==> config.mk <==
export PLATFORM = asap7
export DESIGN_NAME = writeback_arb
export DESIGN_NICKNAME = d
export VERILOG_FILES = /design/src/rtl/writeback_arb_pkg.sv /design/src/rtl/writeback_arb_arbiter.sv /design/src/rtl/writeback_arb.sv
export SDC_FILE = /design/constraint.sdc
export NUM_CORES = 1
export LEC_CHECK = 0
export ABC_AREA = 0
export BUFFER_PORTS_ARGS = -buffer_cell BUFx2_ASAP7_75t_R
export CAP_MARGIN = 40
export CORE_AREA = 1.5 1.5 11.1 11.3
export CORNER = TC
export DETAILED_ROUTE_END_ITERATION = 6
export DIE_AREA = 0 0 12.6 12.8
export GPL_ROUTABILITY_DRIVEN = 1
export MAX_ROUTING_LAYER = M5
export PLACE_DENSITY = 0.71
export SLEW_MARGIN = 20
export SYNTH_ARGS = -nofsm -noshare
export SYNTH_HDL_FRONTEND = slang
export SYNTH_SLANG_ARGS = --single-unit
==> constraint.sdc <==
# times in ps, capacitances in fF
create_clock -name clock -period 390 [get_ports clock]
set_input_delay 39 -clock clock [delete_from_list [all_inputs] [get_ports clock]]
set_output_delay 39 -clock clock [all_outputs]
set_load 5 [all_outputs]
==> src/rtl/writeback_arb_pkg.sv <==
// Shared constants for the swt16 writeback stage: default widths, arbiter
// mode encodings and a helper that sizes the round-robin pointer.
package writeback_arb_pkg;

    localparam int unsigned IALU_WORD_WIDTH_DEF = 16;
    localparam int unsigned REG_IDX_WIDTH_DEF   = 4;

    localparam int unsigned ARB_FIXED = 0;
    localparam int unsigned ARB_RR    = 1;

    // Pointer needs at least one bit even for a single source.
    function automatic int unsigned ptr_width(input int unsigned n);
        return (n > 1) ? $clog2(n) : 1;
    endfunction

endpackage

==> src/rtl/writeback_arb_arbiter.sv <==
// wb_rr_arbiter: turns the source valid vector into a one-hot (or zero) grant.
// Fixed mode grants the lowest valid index. Round-robin mode searches from the
// pointer with wrap, then moves the pointer one past the granted source.
//   clock  in   core clock
//   reset  in   asynchronous active-low reset (grant forced to 0 while low)
//   valid  in   NUM_SRC request vector
//   grant  out  NUM_SRC one-hot grant
module wb_rr_arbiter
    import writeback_arb_pkg::*;
#(
    parameter int unsigned NUM_SRC  = 2,
    parameter int unsigned ARB_MODE = ARB_FIXED
) (
    input  logic               clock,
    input  logic               reset,
    input  logic [NUM_SRC-1:0] valid,
    output logic [NUM_SRC-1:0] grant
);

    localparam int unsigned PW = ptr_width(NUM_SRC);

    logic [PW-1:0] ptr;
    logic [PW-1:0] ptr_nxt;

    always_comb begin
        int unsigned k;
        grant   = '0;
        ptr_nxt = ptr;
        k       = 0;
        if (ARB_MODE == ARB_RR) begin
            for (int unsigned i = 0; i < NUM_SRC; i++) begin
                k = int'(ptr) + i;
                if (k >= NUM_SRC) k = k - NUM_SRC;
                if (grant == '0 && valid[k]) begin
                    grant[k] = 1'b1;
                    ptr_nxt  = (k + 1 == NUM_SRC) ? '0 : PW'(k + 1);
                end
            end
        end else begin
            for (int unsigned i = 0; i < NUM_SRC; i++) begin
                if (grant == '0 && valid[i]) grant[i] = 1'b1;
            end
        end
        if (!reset) grant = '0;
    end

    always_ff @(posedge clock or negedge reset) begin
        if (!reset) begin
            ptr <= '0;
        end else if (grant != '0) begin
            ptr <= ptr_nxt;
        end
    end

endmodule

==> src/rtl/writeback_arb.sv <==
// writeback_arb: arbitrates NUM_SRC result producers onto the single register
// file write port. An accepted result is driven on the port for exactly one
// cycle after the accepting edge; the forwarding valid mirrors the write enable.
//   clock                     in   core clock
//   reset                     in   asynchronous active-low reset
//   in_flush                  in   squash the write being registered this cycle
//   in_valid                  in   per-source result valid
//   in_res                    in   packed results, src i at [i*W +: W]
//   in_res_reg_idx            in   packed destination indices
//   out_ready                 out  one-hot (or zero) grant
//   out_act_write_res_to_reg  out  register file write enable
//   out_res                   out  write data (qualify with enable)
//   out_res_reg_idx           out  write index (qualify with enable)
//   out_fwd_valid             out  forwarding valid, equals write enable
//   out_acc_cnt               out  packed per-source accept counters
module writeback_arb
    import writeback_arb_pkg::*;
#(
    parameter int unsigned NUM_SRC         = 2,
    parameter int unsigned IALU_WORD_WIDTH = IALU_WORD_WIDTH_DEF,
    parameter int unsigned REG_IDX_WIDTH   = REG_IDX_WIDTH_DEF,
    parameter int unsigned ARB_MODE        = ARB_FIXED,
    parameter int unsigned ZERO_REG_RO     = 1,
    parameter int unsigned CNT_WIDTH       = 16
) (
    input  logic                               clock,
    input  logic                               reset,
    input  logic                               in_flush,
    input  logic [NUM_SRC-1:0]                 in_valid,
    input  logic [NUM_SRC*IALU_WORD_WIDTH-1:0] in_res,
    input  logic [NUM_SRC*REG_IDX_WIDTH-1:0]   in_res_reg_idx,
    output logic [NUM_SRC-1:0]                 out_ready,
    output logic                               out_act_write_res_to_reg,
    output logic [IALU_WORD_WIDTH-1:0]         out_res,
    output logic [REG_IDX_WIDTH-1:0]           out_res_reg_idx,
    output logic                               out_fwd_valid,
    output logic [NUM_SRC*CNT_WIDTH-1:0]       out_acc_cnt
);

    logic [NUM_SRC-1:0]         grant;
    logic                       accept;
    logic [IALU_WORD_WIDTH-1:0] sel_res;
    logic [REG_IDX_WIDTH-1:0]   sel_idx;
    logic                       act_d;
    logic                       act_q;
    logic [IALU_WORD_WIDTH-1:0] res_q;
    logic [REG_IDX_WIDTH-1:0]   idx_q;
    logic [CNT_WIDTH-1:0]       cnt [NUM_SRC];

    wb_rr_arbiter #(
        .NUM_SRC  (NUM_SRC),
        .ARB_MODE (ARB_MODE)
    ) u_arb (
        .clock (clock),
        .reset (reset),
        .valid (in_valid),
        .grant (grant)
    );

    assign out_ready = grant;
    assign accept    = (grant != '0);

    always_comb begin
        sel_res = '0;
        sel_idx = '0;
        for (int unsigned i = 0; i < NUM_SRC; i++) begin
            if (grant[i]) begin
                sel_res = in_res[i*IALU_WORD_WIDTH +: IALU_WORD_WIDTH];
                sel_idx = in_res_reg_idx[i*REG_IDX_WIDTH +: REG_IDX_WIDTH];
            end
        end
    end

    // Register-0 writes and flushed writes still consume the grant but never
    // raise the enable.
    assign act_d = accept && !in_flush &&
                   !((ZERO_REG_RO != 0) && (sel_idx == '0));

    always_ff @(posedge clock or negedge reset) begin
        if (!reset) begin
            act_q <= 1'b0;
            res_q <= '0;
            idx_q <= '0;
        end else begin
            act_q <= act_d;
            if (act_d) begin
                res_q <= sel_res;
                idx_q <= sel_idx;
            end
        end
    end

    always_ff @(posedge clock or negedge reset) begin
        if (!reset) begin
            for (int unsigned i = 0; i < NUM_SRC; i++) cnt[i] <= '0;
        end else begin
            for (int unsigned i = 0; i < NUM_SRC; i++) begin
                if (grant[i]) cnt[i] <= cnt[i] + 1'b1;
            end
        end
    end

    always_comb begin
        out_acc_cnt = '0;
        for (int unsigned i = 0; i < NUM_SRC; i++) begin
            out_acc_cnt[i*CNT_WIDTH +: CNT_WIDTH] = cnt[i];
        end
    end

    assign out_act_write_res_to_reg = act_q;
    assign out_fwd_valid            = act_q;
    assign out_res                  = res_q;
    assign out_res_reg_idx          = idx_q;

endmodule

==> metrics.csv, run 1 <==
stage;metric;value;unit
pwr;p_leak;33.6;nW
sta;hold_violations;0;
routing;drt_pass1_iterations;3;
synthesis;synth_top_area_cell;DFFASRHQNx1;
floorplanning;die_y;12.8;um
sta;fmax;3080;MHz
cells_and_area;largest_reg_flops;32;
cells_and_area;drive_gt1_frac;0.416;
flow_run;maxCapViolations;0;
routing;wl_m2;327;um
routing;drtIter0Drc;93;
setup_path;crit_type;register to register;
cts;cts.htree.levels;2;
floorplanning;initial_utilization;0.444;
synthesis;yosysWarnings;1;
synthesis;yosysTopAreaCellShare;0.501;
sta;timing.final.crit_share;0.833;
global_route;grt_usage;0.0860;
cts;numCtsBuffers;5;
cells_and_area;post-route-util;0.573;
synthesis;syn_avg_cell_area;0.151;um2
routing;vias;2966;
routing;avgRoutedWirePerCell;1.79;um
place;io_buffers;100;
cts;clk_latency;60;ps
routing;wl_m3;391;um
cts;postCtsSetupBuffers;0;
routing;highest_layer;M5;
synthesis;synth_area;40.1;um2
routing;routed_wl;875;um
global_route;grt_pass1_wl;1400;um
global_route;first_global_vias;2879;
outcome;status;complete, no violations;
sta;fin_setup_tns;0;ps
cts;cts_resized;0;
floorplanning;num_rows;35;
cts;cts.clk_slew.worst_paths;49;ps
sta;period_needed;325;ps
sta;rsz0062_at_grt;false;
floorplanning;die_w;12.6;um
worst_hold_path;hold_class;input port to register;
floorplanning;die_area;161;um2
pwr;peakVddDrop;2.94;mV
routing;ant_nets;0;
sta;setup_violations;0;
synthesis;synth_cell_type_count;28;
synthesis;synthTopCellsByArea;DFFASRHQNx1 (50%), XNOR2x2 (8.8%), INVx1 (6.2%);
setup_path;worstPathMaxFanout;8;
cts;cts_max_path_buffers;2;
setup_path;end_kind;register;
synthesis;ys_ff_latch;53;
place;hpwl;703;um
cells_and_area;area_delta_synth_final;29.0;%
routing;drc;0;
floorplanning;io_pins;101;
cts;root_buffer;BUFx2;
routing;wl_m4;71;um
sta;tightest_slew;147;ps
sta;finalClockSkew;6.85;ps
routing;vias_per_cell;6.08;
setup_path;cp.arrival;368;ps
setup_path;required;434;ps
place;gp_congestion;0.571;
floorplanning;coreArea;90.3;um2
global_route;grt_overflow_total;0;
global_route;grt_max_degree;28;
cts;clkSinkCount;53;
synthesis;syn_inst;266;
cells_and_area;antenna_cells;0;
cts;hold_buffers;2;
setup_path;cp-start-kind;register;
pwr;power_density;10400;nW/um2
sta;slew_headroom;0.540;
cells_and_area;nets;462;
synthesis;yosysSeqAreaShare;0.501;
cts;cts_tree;done;
sta;drv_slew;0;
cells by family after synthesis:
family | share of synthesized area
compound gates | 0.175
buf+inv | 0.0993
other cells | 0.00109
xor+xnor | 0.105
simple gates | 0.117
flops | 0.501
worst max-delay path, stage by stage, from the launching register on:
cell	delay [ps]
DFFASRHQNx1	80
OR3x1	39
OR4x1	65
OR3x1	53
OR5x1	56
XNOR2x1	14
Yosys cell counts:
cell	number
BUFx4f	1
NAND2x2	1
OR2x2	2
OA211x2	1
NOR2x1	5
NAND2x1	2
AO22x1	2
OA21x2	16
AO31x2	4
OAI21x1	3
AO21x1	20
BUFx3	1
OR4x1	8
DFFASRHQNx1	53
AOI21x1	1
OR5x1	5
XNOR2x1	4
BUFx12f	1
AO32x1	16
OR3x2	1
BUFx6f	1
OR3x1	10
TIEHIx1	1
BUFx2	12
AND2x2	11
AND3x1	5
INVx1	57
XNOR2x2	22
routing by layer:
| layer | up-vias | track usage |
|---|---|---|
| M7 | - | - |
| M6 | 0 | - |
| M5 | 0 | 0.0412 |
| M4 | 84 | 0.0220 |
| M3 | 167 | 0.122 |
| M2 | 1601 | 0.142 |
| M1 | 1114 | - |
cell usage in the layout (no fill, tap or decap), types with 5 or more instances in the layout:
cell	instances
AND2x2	11
AND3x1	5
AO21x1	20
AO32x1	16
BUFx2	107
BUFx3	6
DFFASRHQNx1	53
INVx1	57
NOR2x1	5
OA21x2	16
OR3x1	10
OR4x1	8
OR5x1	5
TIEHIx1	53
XNOR2x2	22
cell type report:
cell class	count	area, um2
Fill cell	529	38.6
Sequential cell	53	20.1
Multi-Input combinational cell	139	16.0
Timing Repair Buffer	108	7.96
Inverter	57	2.49
Tie cell	53	2.32
Tap cell	70	2.04
Clock buffer	7	0.744
Clock inverter	1	0.102
through the flow:
step / setup slack, ps / hold slack (ps) / cells / power, mW / area [um2]
floorplan: 85.6 / 17.8 / 318 / 0.394 / 42.4
global placement: 51.2 / 47.5 / 478 / 0.458 / 50.7
detailed placement: 45.2 / 48.0 / 478 / 0.461 / 50.7
CTS: 62.9 / 8.92 / 488 / 0.544 / 51.7
global route: 53.6 / 5.28 / 488 / 0.559 / 51.7
finish: 65.2 / 8.50 / 488 / 0.540 / 51.7
path summary, 6_finish.rpt:
check                           startpoint                 end  slack [ps]  cells after the start
max                        out_acc_cnt[16]     out_acc_cnt[31]          65                      5
min                             in_res[27]         out_res[11]           8                      3
max reg2reg                out_acc_cnt[16]     out_acc_cnt[31]          65                      5
min reg2reg                out_acc_cnt[11]     out_acc_cnt[11]          61                      1
max in group asynchronous            reset         out_res[10]         316                      3
min in group asynchronous            reset  out_res_reg_idx[2]          25                      3
where the power goes:
group / total, mW / switching (mW) / internal, mW
clock network: 0.0866 / 0.0524 / 0.0342
registers: 0.211 / 0.0237 / 0.187
logic: 0.242 / 0.140 / 0.102
No activity file was read; power rests on OpenSTA's default activity.
==> run 2: changes to the inputs <==
ABC_AREA = 1   (was 0)
CORE_AREA = 1.5 1.5 11.9 12.1   (was 1.5 1.5 11.1 11.3)
DIE_AREA = 0 0 13.4 13.6   (was 0 0 12.6 12.8)
PLACE_DENSITY = 0.73   (was 0.71)
clock period = 280 ps   (was 390 ps; I/O delays follow)
==> metrics.csv, run 2 <==
stage;metric;value;unit;change
outcome;status;complete, no violations;;
cts;clkSinkCount;53;;unchanged
cts;cts.htree.levels;2;;unchanged
cts;root_buffer;BUFx2;;
synthesis;async_flop_share;1.00;;unchanged
floorplanning;die_w;13.4;um;+6.3%
cts;cts_resized;0;;unchanged
routing;routed_wl;980;um;+12%
cts;clk_latency;59;ps;about the same
sta;hold_violations;0;;unchanged
synthesis;yosysTopAreaCellShare;0.424;;-0.0777
worst_hold_path;hold_class;input port to register;;
setup_path;end_kind;register;;
synthesis;syn_avg_cell_area;0.141;um2;-6.3%
floorplanning;die_area;182;um2;+13%
setup_path;cp.arrival;302;ps;-66 ps
global_route;grt_overflow_total;0;;unchanged
synthesis;synth_ff_type;DFFASRHQNx1;;
setup_path;crit_type;register to register;;
global_route;first_global_vias;3331;;+16%
pwr;power_density;12600;nW/um2;+21%
place;io_buffers;100;;unchanged
global_route;grt_pass1_wl;1570;um;+13%
setup_path;required;323;ps;-110 ps
sta;drv_slew;0;;unchanged
cells_and_area;drive_gt1_frac;0.361;;-0.0548
cells_and_area;area_delta_synth_final;26.1;%;
setup_path;r2r-start;out_acc_cnt[17];;
cts;cts.clk_slew.worst_paths;47;ps;-2 ps
synthesis;synthTopCellsByArea;DFFASRHQNx1 (42%), NAND2x1 (8.7%), XOR2x2 (8.1%);;
place;dpl_worst_slack;8.54;ps;-36.6 ps
cells_and_area;multi_input_area;22.9;um2;+43%
synthesis;synth_commonest_cells;INVx1 (65), DFFASRHQNx1 (53), NAND2x1 (47);;
synthesis;yosysWarnings;1;;unchanged
sta;setup_violations;0;;unchanged
floorplanning;die_y;13.6;um;+6.2%
cells_and_area;antenna_cells;0;;unchanged
sta;slew_headroom;0.628;;+0.0874
cells_and_area;register_area;20.1;um2;unchanged
cts;postCtsSetupBuffers;0;;unchanged
setup_path;worstPathMaxFanout;6;;-2
cts;cts_max_path_buffers;2;;unchanged
pwr;p_leak;42.7;nW;+27%
cells_and_area;post-route-util;0.562;;-0.0103
routing;drtIter0Drc;32;;-66%
cts;hold_buffers;3;;+1
sta;rsz0062_at_grt;false;;
routing;drc;0;;unchanged
routing;vias;3292;;+11%
sta;period_needed;259;ps;-65.6 ps
sta;fin_setup_tns;0;ps;unchanged
routing;avgRoutedWirePerCell;1.71;um;-4.8%
routing;drt_pass1_iterations;2;;-1
sta;finalClockSkew;6.11;ps;-0.739 ps
synthesis;yosysMostFrequentCell;INVx1;;
pwr;peakVddDrop;4.61;mV;+57%
floorplanning;initial_utilization;0.446;;+0.00212
floorplanning;num_rows;38;;+8.6%
global_route;grt_max_degree;38;;+36%
sta;tightest_slew;119;ps;-28.0 ps
sta;hold_ws;3.04;ps;-5.46 ps
cells_and_area;largest_reg_flops;32;;unchanged
routing;ant_nets;0;;unchanged
global_route;grt_usage;0.0870;;+0.000978
place;hpwl;813;um;+16%
synthesis;synth_area;47.4;um2;+18%
cells_and_area;layout_commonest_cell;BUFx2;;
routing;vias_per_cell;5.74;;-5.6%
cells_and_area;n_fill_cell;603;;+14%
cells_and_area;nets;543;;+18%
flow_run;maxCapViolations;0;;unchanged
setup_path;r2r-end;out_acc_cnt[28];;
synthesis;syn_inst;336;;+26%
setup_path;cp-start-kind;register;;
synthesis;ys_ff_latch;53;;unchanged
setup_path;startpoint;out_acc_cnt[17];;
cts;numCtsBuffers;5;;unchanged
setup_path;r2r_slack;21;ps;-44 ps
place;gp_congestion;0.554;;-3.0%
cells_and_area;most-common-layout-cells;BUFx2 (113), INVx1 (65), DFFASRHQNx1 (53), TIEHIx1 (53), NAND2x1 (47);;
synthesis;synth_cell_type_count;28;;unchanged
floorplanning;coreArea;106;um2;+18%
synthesis;yosysSeqAreaShare;0.424;;-0.0777
setup_path;reg2reg_depth;6;;+1
synthesis;synth_top_area_cell;DFFASRHQNx1;;
sta;timing.final.crit_share;0.926;;+0.0929
sta;fmax;3860;MHz;+25%
sta;worst_slack;20.8;ps;-44.4 ps
floorplanning;io_pins;101;;unchanged
setup_path;endpoint;out_acc_cnt[28];;
cts;cts_tree;done;;
## run 2: cell types whose count changed in the layout (fill, tap and decap cells not counted), sizes merged, moves of 9 or more
cell   previous run  this run
AO21             20         4
OAI21             3        26
XOR2              0        24
NOR2              5        31
INV              58        67
OR3              11         2
XNOR2            26         0
NAND2             3        61
OA21             16         2
## run 2: per-layer routing
metal  up-vias  global-route usage  routed length, um
M2        1761               0.141                371
M4          54              0.0265                 86
M1        1305                   -                  -
M7           -                   -                  0
M5           0              0.0261                 59
M3         172               0.133                463
M6           0                   -                  0
## run 2: worst min path at each step
stage                       start            endpoint  cells past startpoint
6_report        in_res_reg_idx[4]  out_res_reg_idx[0]                      4
4_1_cts                in_res[31]         out_res[15]                      4
2_1_floorplan               reset      out_acc_cnt[0]                      0
3_3_place_gp   out_res_reg_idx[1]  out_res_reg_idx[1]                      1
5_1_grt                in_res[22]          out_res[6]                      4
3_5_place_dp   out_res_reg_idx[1]  out_res_reg_idx[1]                      1
## run 2: logic make-up (layout without fill, tap and decap cells)
logic type             after synthesis  in the layout  synth area share
buffers and inverters               80            190            0.0935
flip-flops                          53             53             0.424
XOR/XNOR                            24             24            0.0812
AO/OA/AOI/OAI                       55             55             0.133
AND/OR/NAND/NOR                    123            123             0.268
other                                1             53          0.000922
## run 2: worst max-delay path, cell delays in order (launching register included)
cell	delay, ps
DFFASRHQNx1	77
NOR2x1	22
NAND2x1	25
NOR2x1	32
NAND2x2	32
NOR3x1	22
XOR2x2	35
## run 2: power by group
group | total (mW) | internal (mW) | switching, mW
Combinational | 0.365 | 0.134 | 0.232
Clock | 0.103 | 0.0349 | 0.0681
Sequential | 0.287 | 0.247 | 0.0402
Total | 0.756 | 0.416 | 0.340
## run 2: cell type report
cell class / instances / share of cell area
Clock buffer: 6 / 0.00951
Clock inverter: 1 / 0.00122
Inverter: 66 / 0.0485
Multi-Input combinational cell: 202 / 0.382
Sequential cell: 53 / 0.336
Tap cell: 76 / 0.0371
Tie cell: 53 / 0.0388
Timing Repair Buffer: 117 / 0.147
## run 2: stage by stage
step	power, mW	instance area, um2	instances
CTS	0.762	59.4	569
floorplan	0.570	49.7	388
global placement	0.658	58.6	559
finish	0.756	59.8	574
detailed placement	0.662	58.6	559
global route	0.785	59.8	574
==> run 3: changes to the inputs <==
RECOVER_POWER = 25   (was not set)
==> metrics.csv, run 3 (synthesis results as in run 2) <==
stage;metric;value;unit;change
pwr;power;755;uW;about the same
sta;tightest_slew;164;ps;+45.3 ps
setup_path;cpPeakStageDelay;77;ps;about the same
cts;clkSinkCount;53;;unchanged
sta;period_needed;259;ps;unchanged
cells_and_area;n_fill_cell;603;;unchanged
global_route;grt_usage;0.0870;;unchanged
sta;hold_violations;0;;unchanged
sta;rsz0062_at_grt;false;;
cells_and_area;antenna_cells;0;;unchanged
setup_path;r2r-start;out_acc_cnt[17];;
floorplanning;die_area;182;um2;unchanged
routing;drtIter0Drc;32;;unchanged
cells_and_area;nets;543;;unchanged
sta;setup_violations;0;;unchanged
cts;root_buffer;BUFx2;;
cells_and_area;drive_gt1_frac;0.361;;unchanged
pwr;p_leak;42.6;nW;-0.24%
cts;clk_latency;59;ps;about the same
setup_path;cp-start-kind;register;;
pwr;power_density;12600;nW/um2;about the same
setup_path;cp.arrival;302;ps;about the same
cells_and_area;layout_commonest_cell;BUFx2;;
place;dpl_worst_slack;8.54;ps;unchanged
routing;ant_nets;0;;unchanged
sta;fin_setup_tns;0;ps;unchanged
global_route;grt_max_degree;38;;unchanged
cells_and_area;multi_input_area;22.9;um2;unchanged
sta;drv_slew;0;;unchanged
sta;slew_headroom;0.486;;-0.142
sta;worst_slack;20.8;ps;unchanged
floorplanning;die_w;13.4;um;unchanged
cells_and_area;most-common-layout-cells;BUFx2 (116), INVx1 (65), DFFASRHQNx1 (53), TIEHIx1 (53), NAND2x1 (47);;
sta;timing.final.crit_share;0.926;;unchanged
setup_path;crit_buf_inv;0;;unchanged
routing;drt_pass1_iterations;2;;unchanged
routing;avgRoutedWirePerCell;1.71;um;unchanged
setup_path;r2r_slack;21;ps;about the same
routing;drc;0;;unchanged
setup_path;worst_path_most_repeated_cell;NOR2x1;;
routing;vias;3292;;unchanged
global_route;grt_pass1_wl;1570;um;unchanged
setup_path;worstPathMaxFanout;6;;unchanged
setup_path;cp_top_family;simple AND/OR/NAND/NOR gates;;
setup_path;r2r-end;out_acc_cnt[28];;
cts;cts_max_path_buffers;2;;unchanged
worst_hold_path;hold_start;in_res_reg_idx[4];;
floorplanning;io_pins;101;;unchanged
routing;routed_wl;980;um;unchanged
cts;numCtsBuffers;5;;unchanged
cells_and_area;largest_reg_flops;32;;unchanged
cts;cts_tree;done;;
floorplanning;num_rows;38;;unchanged
flow_run;maxCapViolations;0;;unchanged
pwr;peakVddDrop;4.61;mV;about the same
sta;fmax;3860;MHz;unchanged
cells_and_area;area_delta_synth_final;26.0;%;about the same
place;gp_congestion;0.554;;unchanged
global_route;first_global_vias;3331;;unchanged
cts;cts.clk_slew.worst_paths;47;ps;about the same
routing;vias_per_cell;5.74;;unchanged
sta;hold_ws;3.03;ps;-0.00740 ps
setup_path;required;323;ps;about the same
floorplanning;die_y;13.6;um;unchanged
floorplanning;coreArea;106;um2;unchanged
worst_hold_path;hold_class;input port to register;;
cells_and_area;register_area;20.1;um2;unchanged
floorplanning;initial_utilization;0.446;;unchanged
setup_path;worstPathCellList;NOR2x1 -> NAND2x1 -> NOR2x1 -> NAND2x2 -> NOR3x1 -> XOR2x2;;
place;io_buffers;100;;unchanged
worst_hold_path;hold_path_end;out_res_reg_idx[0];;
place;hpwl;813;um;unchanged
cts;postCtsSetupBuffers;0;;unchanged
cts;cts.htree.levels;2;;unchanged
worst_hold_path;min_path_cells;4;;unchanged
global_route;grt_overflow_total;0;;unchanged
outcome;status;complete, no violations;;
sta;finalClockSkew;6.11;ps;+0.0000300 ps
setup_path;end_kind;register;;
setup_path;cpMaxStageDelayCell;DFFASRHQNx1;;
setup_path;crit_type;register to register;;
setup_path;reg2reg_depth;6;;unchanged
-- run 3: worst max path at each step --
stage                         start  cells after the start         endpoint  slack, ps
floorplan           out_acc_cnt[18]                      6  out_acc_cnt[28]         33
global placement        in_valid[0]                      8      out_res[13]         17
detailed placement      in_valid[0]                      8      out_res[13]          9
CTS                 out_acc_cnt[17]                      6  out_acc_cnt[28]         20
global route        out_acc_cnt[17]                      6  out_acc_cnt[28]         11
finish              out_acc_cnt[17]                      6  out_acc_cnt[28]         21
-- run 3: report_power, final --
| group | internal, mW | switching, mW | leakage [nW] |
|---|---|---|---|
| Sequential | 0.247 | 0.0402 | 8.87 |
| Combinational | 0.133 | 0.232 | 33.0 |
| Clock | 0.0349 | 0.0681 | 0.725 |
| Total | 0.416 | 0.340 | 42.6 |
-- run 3: stage by stage --
step                cell area (um2)  instances  utilization
detailed placement             58.6        559        0.551
floorplan                      49.7        388            -
CTS                            59.4        569        0.559
global placement               58.6        559        0.551
finish                         59.8        574        0.562
global route                   59.8        574        0.562
-- run 3: layer usage --
metal / routed length, um / track usage
M2: 371 / 0.141
M3: 463 / 0.133
M4: 86 / 0.0265
M5: 59 / 0.0261
M6: 0 / -
M7: 0 / -
-- run 3: cell type report --
| class | instances | area share |
|---|---|---|
| flip-flops and latches | 53 | 0.336 |
| clock inverters | 1 | 0.00122 |
| well taps | 76 | 0.0371 |
| multi-input cells | 202 | 0.383 |
| clock buffers | 6 | 0.00951 |
| inverters | 66 | 0.0485 |
| tie cells | 53 | 0.0388 |
| repair buffers | 117 | 0.146 |
-- run 3: timing repair --
action	4_1_cts	5_1_grt
endpoints found under the hold margin	3	5
resized for setup	0	0
hold buffers	3	5
-- run 3: worst register-to-register path: cells and delay by family (launching register included) --
family,cells,stage delay [ps]
AND/OR/NAND/NOR,5,134
flip-flops,1,77
XOR/XNOR,1,35
